**config.mk**
```make
export PLATFORM = ihp-sg13g2
export DESIGN_NAME = demux_memoria1x4_4bits
export DESIGN_NICKNAME = d
export VERILOG_FILES = /design/src/rtl/demux_mem_pkg.sv /design/src/rtl/demux_lane_reg.sv /design/src/rtl/demux_memoria1x4_4bits.sv
export SDC_FILE = /design/constraint.sdc
export NUM_CORES = 1
export LEC_CHECK = 0
export BUFFER_PORTS_ARGS = -buffer_cell sg13g2_buf_1
export CORE_AREA = 25 25 88 91
export CTS_BUF_LIST = sg13g2_buf_4 sg13g2_buf_8 sg13g2_buf_16
export CTS_CLUSTER_SIZE = 4
export DETAILED_ROUTE_END_ITERATION = 10
export DIE_AREA = 0 0 113 116
export HOLD_SLACK_MARGIN = 0.15
export PLACE_DENSITY = 0.74
export RECOVER_POWER = 100
export SYNTH_ARGS = -nofsm -noshare
export SYNTH_HDL_FRONTEND = slang
export SYNTH_HIERARCHICAL = 1
export SYNTH_SLANG_ARGS = --single-unit
```
**constraint.sdc**
```tcl
create_clock -name clk -period 3.44 [get_ports clk]
set_clock_uncertainty 0.2 [all_clocks]
set_input_delay 0.516 -clock clk [delete_from_list [all_inputs] [get_ports clk]]
set_output_delay 0.516 -clock clk [all_outputs]
set_load 0.01 [all_outputs]
```
**src/rtl/demux_mem_pkg.sv**
```systemverilog
// Shared constants for the 1x4 memory demultiplexer.
//   DATA_W       : width of each data word and each output lane
//   LANES        : number of output lanes (fixed at 4)
//   SEL_W        : width of the lane selector / round-robin pointer
//   SEL_MODE_RR  : sel_mode value selecting the internal round-robin pointer
//   SEL_MODE_EXT : sel_mode value selecting the external selector
package demux_mem_pkg;

  localparam int DATA_W = 4;
  localparam int LANES  = 4;
  localparam int SEL_W  = 2;

  localparam logic SEL_MODE_RR  = 1'b0;
  localparam logic SEL_MODE_EXT = 1'b1;

endpackage

```
**src/rtl/demux_lane_reg.sv**
```systemverilog
// One output lane of the demultiplexer: a data register loaded on wr_en and
// a valid flop that pulses for exactly one cycle after each write.
// Ports:
//   clk     : rising-edge clock
//   reset_L : asynchronous active-low clear of data and valid
//   wr_en   : load din at this edge
//   din     : word to store
//   dout    : stored word, held between writes
//   vld     : high for the cycle following a write
module demux_lane_reg
  import demux_mem_pkg::*;
(
  input  logic              clk,
  input  logic              reset_L,
  input  logic              wr_en,
  input  logic [DATA_W-1:0] din,
  output logic [DATA_W-1:0] dout,
  output logic              vld
);

  always_ff @(posedge clk or negedge reset_L) begin
    if (!reset_L) begin
      dout <= '0;
      vld  <= 1'b0;
    end else begin
      vld <= wr_en;
      if (wr_en) begin
        dout <= din;
      end
    end
  end

endmodule

```
**src/rtl/demux_memoria1x4_4bits.sv**
```systemverilog
// Receive-side 1x4 memory demultiplexer. Each accepted word is written to one
// of four registered lanes; lanes hold their value and pulse their own valid.
// In round-robin mode an internal pointer walks lanes 0..3 and group_valid
// flags a completed 4-word group; in external mode selector4x1 steers words.
// Ports:
//   clk          : rising-edge clock
//   reset_L      : asynchronous active-low reset
//   valid_input  : data_in carries a word this cycle
//   data_in      : incoming word
//   sel_mode     : 0 = round-robin pointer, 1 = external selector
//   selector4x1  : destination lane in external mode
//   data_out0..3 : lane data, held between writes
//   valid_out0..3: one-cycle pulse after the lane is written
//   group_valid  : one-cycle pulse alongside valid_out3 closing a full group
//   lane_ptr     : next lane to be written in round-robin mode
module demux_memoria1x4_4bits
  import demux_mem_pkg::*;
(
  input  logic              clk,
  input  logic              reset_L,
  input  logic              valid_input,
  input  logic [DATA_W-1:0] data_in,
  input  logic              sel_mode,
  input  logic [SEL_W-1:0]  selector4x1,
  output logic [DATA_W-1:0] data_out0,
  output logic [DATA_W-1:0] data_out1,
  output logic [DATA_W-1:0] data_out2,
  output logic [DATA_W-1:0] data_out3,
  output logic              valid_out0,
  output logic              valid_out1,
  output logic              valid_out2,
  output logic              valid_out3,
  output logic              group_valid,
  output logic [SEL_W-1:0]  lane_ptr
);

  localparam logic [SEL_W-1:0] LAST_LANE = SEL_W'(LANES - 1);

  logic [SEL_W-1:0]  lane;
  logic [LANES-1:0]  wr_en;
  // Progress flags for lanes 0..2; lane 3 closes the group and never needs one.
  logic [LANES-2:0]  rr_flags;
  logic [DATA_W-1:0] dout_a [LANES];
  logic [LANES-1:0]  vld_a;

  assign lane = (sel_mode == SEL_MODE_EXT) ? selector4x1 : lane_ptr;

  always_comb begin
    wr_en = '0;
    if (valid_input) begin
      wr_en[lane] = 1'b1;
    end
  end

  for (genvar i = 0; i < LANES; i++) begin : g_lane
    demux_lane_reg u_lane (
      .clk     (clk),
      .reset_L (reset_L),
      .wr_en   (wr_en[i]),
      .din     (data_in),
      .dout    (dout_a[i]),
      .vld     (vld_a[i])
    );
  end

  assign data_out0  = dout_a[0];
  assign data_out1  = dout_a[1];
  assign data_out2  = dout_a[2];
  assign data_out3  = dout_a[3];
  assign valid_out0 = vld_a[0];
  assign valid_out1 = vld_a[1];
  assign valid_out2 = vld_a[2];
  assign valid_out3 = vld_a[3];

  // Round-robin pointer, group progress and group completion pulse.
  // External mode parks the pointer at lane 0 so round-robin always restarts
  // a fresh group; idle cycles leave pointer and flags untouched so gaps in
  // the stream never break a group.
  always_ff @(posedge clk or negedge reset_L) begin
    if (!reset_L) begin
      lane_ptr    <= '0;
      rr_flags    <= '0;
      group_valid <= 1'b0;
    end else if (sel_mode == SEL_MODE_EXT) begin
      lane_ptr    <= '0;
      rr_flags    <= '0;
      group_valid <= 1'b0;
    end else if (valid_input) begin
      lane_ptr <= lane_ptr + 1'b1;
      if (lane == LAST_LANE) begin
        group_valid <= &rr_flags;
        rr_flags    <= '0;
      end else begin
        group_valid <= 1'b0;
        for (int i = 0; i < LANES - 1; i++) begin
          if (lane == SEL_W'(i)) begin
            rr_flags[i] <= 1'b1;
          end
        end
      end
    end else begin
      group_valid <= 1'b0;
    end
  end

endmodule
```
==> qor.txt, run 1 <==
status: finished clean
Mean Syn Cell Area: 24.6 µm²
tap cell count: 0
I/O Pins: 33
CTS tree: done
hold slack: 0.156 ns
root buf cell: buf_4
Relative slew margins: 86.1%
period utilisation layout: 54.5%
Clock Path Buffers: 2
share of layout cells above drive strength 1: 3.62%
slew at the pin with the worst max-slew slack: 0.348 ns
Compound-Gate Fraction of Synth Area: 3.92%
first-pass GRT wire length: 5.70 mm
Num CTS Buffers: 5
Cells after Synth: 77
DR WL/cell: 26.2 µm
Setup TNS: 0 ns
drt initial violations: 54
drt pass-1 iters: 4
Hold Path Depth: 2
worst skew pair latency: 0.19 ns
RSZ-0062 raised after global routing: false
Top FF cell, synth: dfrbpq_1
initial core utilization: 47.2%
Max FO, Critical Path: 8
Syn. warnings: 7
DRT Wirelength: 3.61 mm
Nets: 148
Hold Vio Cnt, Final: 0
DP HPWL: 2.73 mm
Area Growth Syn to Fin: 32.6%
Setup Crit Path Kind: input pin to flip-flop
Mapped Area: 0.00189 mm²
worst min-delay path class: flip-flop to flip-flop
largest area contributor in the netlist: dfrbpq_1
top cell type's share of synthesized area: 67.2%
mux share of post-synthesis cell area: 16.3%
Port Buffers: 32
GRT Util Overall: 4.04%
Setup crit start kind: input pin
vias in the first global route: 841
fin crit period: 1.87 ns
gpl congestion: 0.513
final slew viol count: 0
Pleak: 0.110 µW
Synth Register Bits: 26
# DRC: 0
main combinational cell family by area after synthesis: multiplexers
Vias/cell: 5.55
largest net degree at the start of global routing: 9
Reg clk slew, reported paths: 0.05 ns
Peak VDD IR: 1.27 mV
Synth area leaders: dfrbpq_1 (67%), mux2_1 (16%), nand2_1 (2.3%), nor2_1 (2.3%), nor2b_1 (1.9%)
count leader, synth: dfrbpq_1
Post-CTS Setup Bufs: 0
Simple-Gate Fraction of Synth Area: 9.39%
WP data arrival: 1.75 ns
FF-to-FF path depth: 4
Pwr Density: 303 mW/mm²
Setup crit end kind: flip-flop
post-synth cell types: 16
final setup vio count: 0
Seq/Total Area, Yosys: 67.2%
Die H: 116 µm
total grt overflow: 0
fmax: 533 MHz
Synth top cells by count: dfrbpq_1 (26), mux2_1 (17), nand2_1 (6), nor2_1 (6)
Die W: 113 µm
XOR/XNOR share of the synthesized area: 0.766%
Data required, critical path: 3.32 ns
pins over their fanout limit: 0
htree depth: 2
clock sinks: 26
syn nets: 87
# rows: 17
initial antenna violation count: 0
Routed Antenna Nets: 0
Die Area: 0.0131 mm²
CORE AREA: 0.00401 mm²
via count: 766
n_diodes: 0
max-cap violation count: 0
## final cells by class
cell class | count | area (µm²)
clock buffer | 5 | 72.6
fill | 211 | 1500
multi-input combinational | 46 | 570
inverter | 4 | 21.8
clock inverter | 2 | 10.9
sequential | 26 | 1270
timing repair buffer | 55 | 562
## report_power, final
part | internal (µW) | total (µW) | switching (µW)
Clock | 55.4 | 117 | 61.3
Sequential | 476 | 491 | 15.0
Combinational | 97.0 | 153 | 55.6
## sequential cells by signal (all words and copies together) (netlist names)
register            cells
group_valid             1
lane_ptr                2
rr_flags                3
g_lane.u_lane/dout     16
g_lane.u_lane/vld       4
## critical path, cell delays in order
cell	delay, ns
buf_1	0.08
buf_1	0.14
nand3b_1	0.12
a21oi_1	0.31
and4_1	0.23
dlygate4sd3_1	0.36
## cell usage in the layout, fill, tap and decap left out
cell and instances:
buf_1 37, inv_1 6, a21oi_1 3, a22oi_1 3
buf_4 5, o21ai_1 1, mux2_1 17, xnor2_1 1
nand2_1 6, nand3b_1 1, and4_1 1, nor2_1 6
dlygate4sd3_1 18, nand3_1 2, nor2b_1 4, dfrbpq_1 26
and2_1 1
## worst paths after layout
kind                             startpoint                  endpoint  slack [ns]
worst max-delay path               sel_mode               group_valid        1.57
worst min-delay path            rr_flags[0]               rr_flags[0]        0.16
worst max register to register  lane_ptr[0]               group_valid        1.85
worst min register to register  rr_flags[0]               rr_flags[0]        0.16
max in group asynchronous           reset_L               rr_flags[0]        2.22
min in group asynchronous           reset_L  g_lane[0].u_lane/dout[2]        0.38
## metal layers
| layer | GRT usage (%) | vias up | routed length [µm] |
|---|---|---|---|
| Metal1 | - | 411 | - |
| Metal2 | 9.99 | 347 | 1880 |
| Metal3 | 6.49 | 8 | 1710 |
| Metal4 | 0 | 0 | 24 |
| Metal5 | 0 | - | 0 |
## cell families (layout without fill, tap and decap cells)
group,count (synthesis),after routing
xor+xnor,1,1
mux,17,17
compound gates,7,7
buf+inv,5,66
simple gates,21,21
flops,26,26
## stage by stage
step | power, µW | utilization (%) | instances | setup slack (ns) | cell area [µm²]
after floorplan | 546 | - | 77 | 1.98 | 1890
after detailed placement | 595 | 53.3 | 113 | 1.63 | 2140
final | 760 | 62.6 | 138 | 1.57 | 2510
after CTS | 765 | 62.8 | 138 | 1.69 | 2520
after global routing | 794 | 62.6 | 138 | 1.48 | 2510
after global placement | 592 | 53.3 | 113 | 1.69 | 2140
## repair_timing
item                                   CTS  global route
hold buffers                            18             0
endpoints found under the hold margin   18             0
resized for setup                        0             0
(Power assumes the default switching activity.)
==> inputs of run 2 (changes only) <==
CORE_AREA = not set   (was 25 25 88 91)
CORE_MARGIN = 25   (was not set)
CORE_UTILIZATION = 45   (was not set)
DIE_AREA = not set   (was 0 0 113 116)
PLACE_DENSITY = 0.72   (was 0.74)
clock period = 1.52 ns   (was 3.44 ns; I/O delays follow)
==> qor.txt, run 2 (synthesized netlist as in run 1, its figures left out) <==
Setup TNS: 0 ns (unchanged)
Area after DPL: 0.00215 mm² (+0.34%)
gpl congestion: 0.524 (+2.1%)
initial antenna violation count: 0 (unchanged)
Peak VDD IR: 5.03 mV (+300%)
Largest register FFs: 16 (unchanged)
share of layout cells above drive strength 1: 4.17% (+0.54 points)
Num CTS Buffers: 5 (unchanged)
root buf cell: buf_4
fin crit period: 1.46 ns
GRT Util Overall: 4.41% (+0.37 points)
slew at the pin with the worst max-slew slack: 0.327 ns (-0.0205 ns)
total grt overflow: 0 (unchanged)
Bufs and invs on worst path: 3 (unchanged)
max-cap violation count: 0 (unchanged)
status: finished clean
initial core utilization: 48.7% (+1.5 points)
Die H: 115 µm (-0.97%)
pins over their fanout limit: 0 (unchanged)
fmax: 683 MHz
final slew viol count: 0 (unchanged)
Pleak: 0.101 µW (-8.1%)
Metal4 WL: 6 µm (-75%)
first-pass GRT wire length: 6.05 mm (+6.1%)
Total Power: 1730 µW (+130%)
Routed Antenna Nets: 0 (unchanged)
Max FO, Critical Path: 6 (-2)
Nets: 154 (+4.1%)
Metal2 WL: 2.11 mm (+12%)
tap cell count: 0 (unchanged)
Clock Path Buffers: 2 (unchanged)
Worst path max stage delay: 0.35 ns (about the same)
clock sinks: 26 (unchanged)
CP delay by family, top: buffers and inverters
critical path's slowest cell: dlygate4sd3_1
htree depth: 2 (unchanged)
CORE AREA: 0.00389 mm² (-3.0%)
CTS tree: done
Post-CTS Setup Bufs: 0 (unchanged)
worst min-delay path class: flip-flop to flip-flop
Place WS: 0.156 ns (-1.48 ns)
n_diodes: 0 (unchanged)
Setup crit end kind: flip-flop
DR WL/cell: 26.6 µm (+1.7%)
# rows: 16 (-1)
vias in the first global route: 903 (+7.4%)
Pwr Density: 664 mW/mm² (+120%)
Reg clk slew, reported paths: 0.05 ns (about the same)
Setup crit start kind: input pin
DP HPWL: 2.81 mm (+2.7%)
Data required, critical path: 1.40 ns (-1.92 ns)
via count: 780 (+1.8%)
RSZ-0062 raised after global routing: false
sequence of cells on the critical path: dlygate4sd3_1, buf_1, inv_1, nor2_1, mux2_1
Final Cell Area: 0.00261 mm² (+3.8%)
Relative slew margins: 87.0% (+0.82 points)
# DRC: 0 (unchanged)
Port Buffers: 32 (unchanged)
final setup vio count: 0 (unchanged)
DRT Wirelength: 3.83 mm (+6.1%)
I/O Pins: 33 (unchanged)
WP data arrival: 1.34 ns (-0.41 ns)
Die Area: 0.0132 mm² (+0.68%)
CTS resizes: 0 (unchanged)
Reg with most FFs: g_lane.u_lane/dout
final worst setup slack: 0.0563 ns (-1.51 ns)
largest registers: g_lane.u_lane/dout x16, g_lane.u_lane/vld x4, rr_flags x3
Vias/cell: 5.42 (-2.4%)
largest net degree at the start of global routing: 9 (unchanged)
commonest non-fill, non-tap cell in the layout: buf_1
drt initial violations: 31 (-43%)
Hold Vio Cnt, Final: 0 (unchanged)
period utilisation layout: 96.3%
most frequent cells in the layout: buf_1 (38), dfrbpq_1 (26), dlygate4sd3_1 (23), mux2_1 (17)
worst skew pair latency: 0.19 ns (about the same)
Post-Route Utilization: 67.0% (+4.4 points)
Metal3 WL: 1.72 mm (+0.59%)
Setup Crit Path Kind: input pin to flip-flop
drt pass-1 iters: 4 (unchanged)
Die W: 115 µm (+1.7%)
Area Growth Syn to Fin: 37.5%
==> run 2: final timing paths <==
kind                                          start                       end  slack (ns)  cells after the start
setup reg to reg                        lane_ptr[0]  g_lane[1].u_lane/dout[2]        0.19                      4
max in group asynchronous                   reset_L  g_lane[1].u_lane/dout[3]        0.34                      3
hold reg to reg            g_lane[2].u_lane/dout[3]  g_lane[2].u_lane/dout[3]        0.15                      1
min in group asynchronous                   reset_L               lane_ptr[0]        0.47                      2
hold / removal             g_lane[2].u_lane/dout[3]  g_lane[2].u_lane/dout[3]        0.15                      1
setup / recovery                        valid_input  g_lane[1].u_lane/dout[2]        0.06                      5
==> run 2: cell type report <==
cell class,count,area [µm²]
inverter,4,21.8
timing repair buffer,61,651
multi-input combinational,46,575
sequential,26,1270
clock inverter,2,10.9
fill,175,1280
clock buffer,5,72.6
==> run 2: power by group <==
part	switching, µW	internal [µW]
logic	132	222
clock network	138	125
registers	36.2	1080
==> run 2: repair_timing <==
action / in CTS / in global routing
endpoints found under the setup margin: 0 / 0
hold buffers: 23 / 0
endpoints found under the hold margin: 22 / 0
==> run 2: layer usage <==
layer   up-vias  track usage [%]  share of wire [%]
Metal5        -                0                  0
Metal4        0                0               0.16
Metal3        2             6.75                 45
Metal2      352             11.4                 55
Metal1      426                -                  -
==> run 2: per-stage QoR <==
step                std cells  hold WS [ns]
floorplan                  77        0.0619
global placement          114        0.0770
detailed placement        114        0.0765
CTS                       144         0.151
global route              144         0.155
finish                    144         0.149
==> inputs of run 3 (changes only) <==
CTS_CLUSTER_SIZE = not set   (was 4)
MAX_ROUTING_LAYER = Metal4   (was not set)
PLACE_DENSITY = 0.75   (was 0.72)
==> qor.txt, run 3 (synthesized netlist as in run 1, its figures left out) <==
Metal4 WL: 24 µm (+300%)
status: finished clean
Data required, critical path: 1.40 ns (about the same)
vias in the first global route: 915 (+1.3%)
sequence of cells on the critical path: buf_1, dlygate4sd3_1, buf_1, nor2b_1, a22oi_1, nor2_1, buf_2, mux2_1
combinational power share: 20.5% (about the same)
Post-Route Utilization: 68.7% (+1.7 points)
Nets: 158 (+2.6%)
Die H: 115 µm (unchanged)
tap cell count: 0 (unchanged)
Max FO, Critical Path: 6 (unchanged)
Largest register FFs: 16 (unchanged)
fin crit period: 1.47 ns (+0.00451 ns)
CTS tree: done
final slew viol count: 0 (unchanged)
drt pass-1 iters: 4 (unchanged)
worst min-delay path class: input pin to flip-flop
Fillers: 177 (+1.1%)
fmax: 681 MHz (-0.31%)
Reg with most FFs: g_lane.u_lane/dout
CORE AREA: 0.00389 mm² (unchanged)
Final Cell Area: 0.00267 mm² (+2.6%)
worst skew pair latency: 0.19 ns (about the same)
initial core utilization: 48.7% (unchanged)
final setup vio count: 0 (unchanged)
Vias/cell: 5.45 (+0.67%)
Clock Path Buffers: 2 (unchanged)
Clock power frac: 15.3% (about the same)
commonest non-fill, non-tap cell in the layout: buf_1
FF+latch area: 0.00127 mm² (unchanged)
Peak VDD IR: 3.09 mV (-38%)
Relative slew margins: 87.8% (+0.89 points)
Area Growth Syn to Fin: 41.1%
Setup TNS: 0 ns (unchanged)
Area after DPL: 0.00215 mm² (unchanged)
Reg clk slew, reported paths: 0.04 ns (about the same)
clock sinks: 26 (unchanged)
n_diodes: 0 (unchanged)
period utilisation layout: 96.6% (+0.30 points)
critical path's slowest cell: dlygate4sd3_1
Routed Antenna Nets: 0 (unchanged)
gpl congestion: 0.606 (+16%)
share of layout cells above drive strength 1: 4.73% (+0.56 points)
root buf cell: buf_4
Int Pwr: 1430 µW (+0.43%)
largest registers: g_lane.u_lane/dout x16, g_lane.u_lane/vld x4, rr_flags x3
pins over their fanout limit: 0 (unchanged)
# DRC: 0 (unchanged)
I/O Pins: 33 (unchanged)
Pwr Density: 649 mW/mm² (-2.2%)
Worst path max stage delay: 0.40 ns (+0.05 ns)
Metal3 WL: 1.77 mm (+3.1%)
Die W: 115 µm (unchanged)
slew at the pin with the worst max-slew slack: 0.305 ns (-0.0224 ns)
Setup Crit Path Kind: input pin to flip-flop
initial antenna violation count: 0 (unchanged)
total grt overflow: 0 (unchanged)
first-pass GRT wire length: 5.98 mm (-1.2%)
largest net degree at the start of global routing: 9 (unchanged)
htree depth: 2 (unchanged)
WP data arrival: 1.35 ns (about the same)
Metal2 WL: 2.01 mm (-4.3%)
Post-CTS Setup Bufs: 0 (unchanged)
Die Area: 0.0132 mm² (unchanged)
DP HPWL: 2.84 mm (+1.0%)
DR WL/cell: 25.8 µm (-3.2%)
Setup crit end kind: flip-flop
most frequent cells in the layout: buf_1 (37), dlygate4sd3_1 (27), dfrbpq_1 (26), mux2_1 (17)
Port Buffers: 32 (unchanged)
DRT Wirelength: 3.81 mm (-0.52%)
area of the multi-input gates: 575 µm² (unchanged)
drt initial violations: 47 (+52%)
GRT Util Overall: 6.08% (+1.7 points)
Num CTS Buffers: 5 (unchanged)
# rows: 16 (unchanged)
RSZ-0062 raised after global routing: false
Setup crit start kind: input pin
Sequential Power Share: 64.2% (-0.2 points)
P_sw: 305 µW (-0.17%)
Pleak: 0.0966 µW (-4.2%)
critical path's most frequent cell: buf_1
switch share: 17.6% (-0.086 points)
via count: 807 (+3.5%)
max-cap violation count: 0 (unchanged)
Hold Vio Cnt, Final: 0 (unchanged)
DR top layer: Metal4
run 3: worst max-delay path, delay by kind of cell:
family,cells,cell delay (ns)
mux,1,0.18
compound gates,1,0.07
simple gates,2,0.14
buf+inv,4,0.73
run 3: repair_timing:
item / 4_1_cts / 5_1_grt
setup endpoints to repair: 0 / 4
gates resized for setup: 0 / 1
endpoints found under the hold margin: 22 / 0
hold buffers: 27 / 0
run 3: final cells by class:
class / count / area share (%)
Sequential cell: 26 / 47.7
Timing Repair Buffer: 65 / 26.9
Multi-Input combinational cell: 46 / 21.5
Clock buffer: 5 / 2.72
Inverter: 4 / 0.815
Clock inverter: 2 / 0.407
run 3: metal layers:
metal	vias to the layer above	global-route usage (%)
Metal1	432	-
Metal2	371	10.8
Metal3	4	7.09
Metal4	0	0
Metal5	-	-
run 3: worst paths after layout:
| kind | start | to | slack [ns] | depth (start not counted) |
|---|---|---|---|---|
| max in group asynchronous | reset_L | g_lane[3].u_lane/dout[3] | 0.42 | 3 |
| hold / removal | selector4x1[0] | g_lane[3].u_lane/vld | 0.16 | 3 |
| setup / recovery | sel_mode | g_lane[1].u_lane/dout[2] | 0.05 | 8 |
| min in group asynchronous | reset_L | g_lane[3].u_lane/dout[2] | 0.42 | 2 |
| setup reg to reg | lane_ptr[0] | g_lane[0].u_lane/dout[0] | 0.25 | 4 |
| hold reg to reg | g_lane[2].u_lane/dout[2] | g_lane[2].u_lane/dout[2] | 0.16 | 1 |
run 3: power by group through the flow:
stage	logic (µW)	registers [µW]	clock network [µW]
final	356	1110	266
after global routing	387	1120	301
after CTS	361	1110	277
after detailed placement	221	1130	0
after global placement	214	1130	0
after floorplan	88.3	1150	0
run 3: through the flow:
step | hold WS (ns) | instances | worst slack, ns | total power, µW
floorplan | 0.0619 | 77 | 0.352 | 1240
global placement | 0.0770 | 114 | 0.128 | 1340
detailed placement | 0.0773 | 114 | 0.106 | 1350
CTS | 0.158 | 148 | 0.0380 | 1750
global route | 0.164 | 148 | 0.00404 | 1810
finish | 0.158 | 148 | 0.0518 | 1740
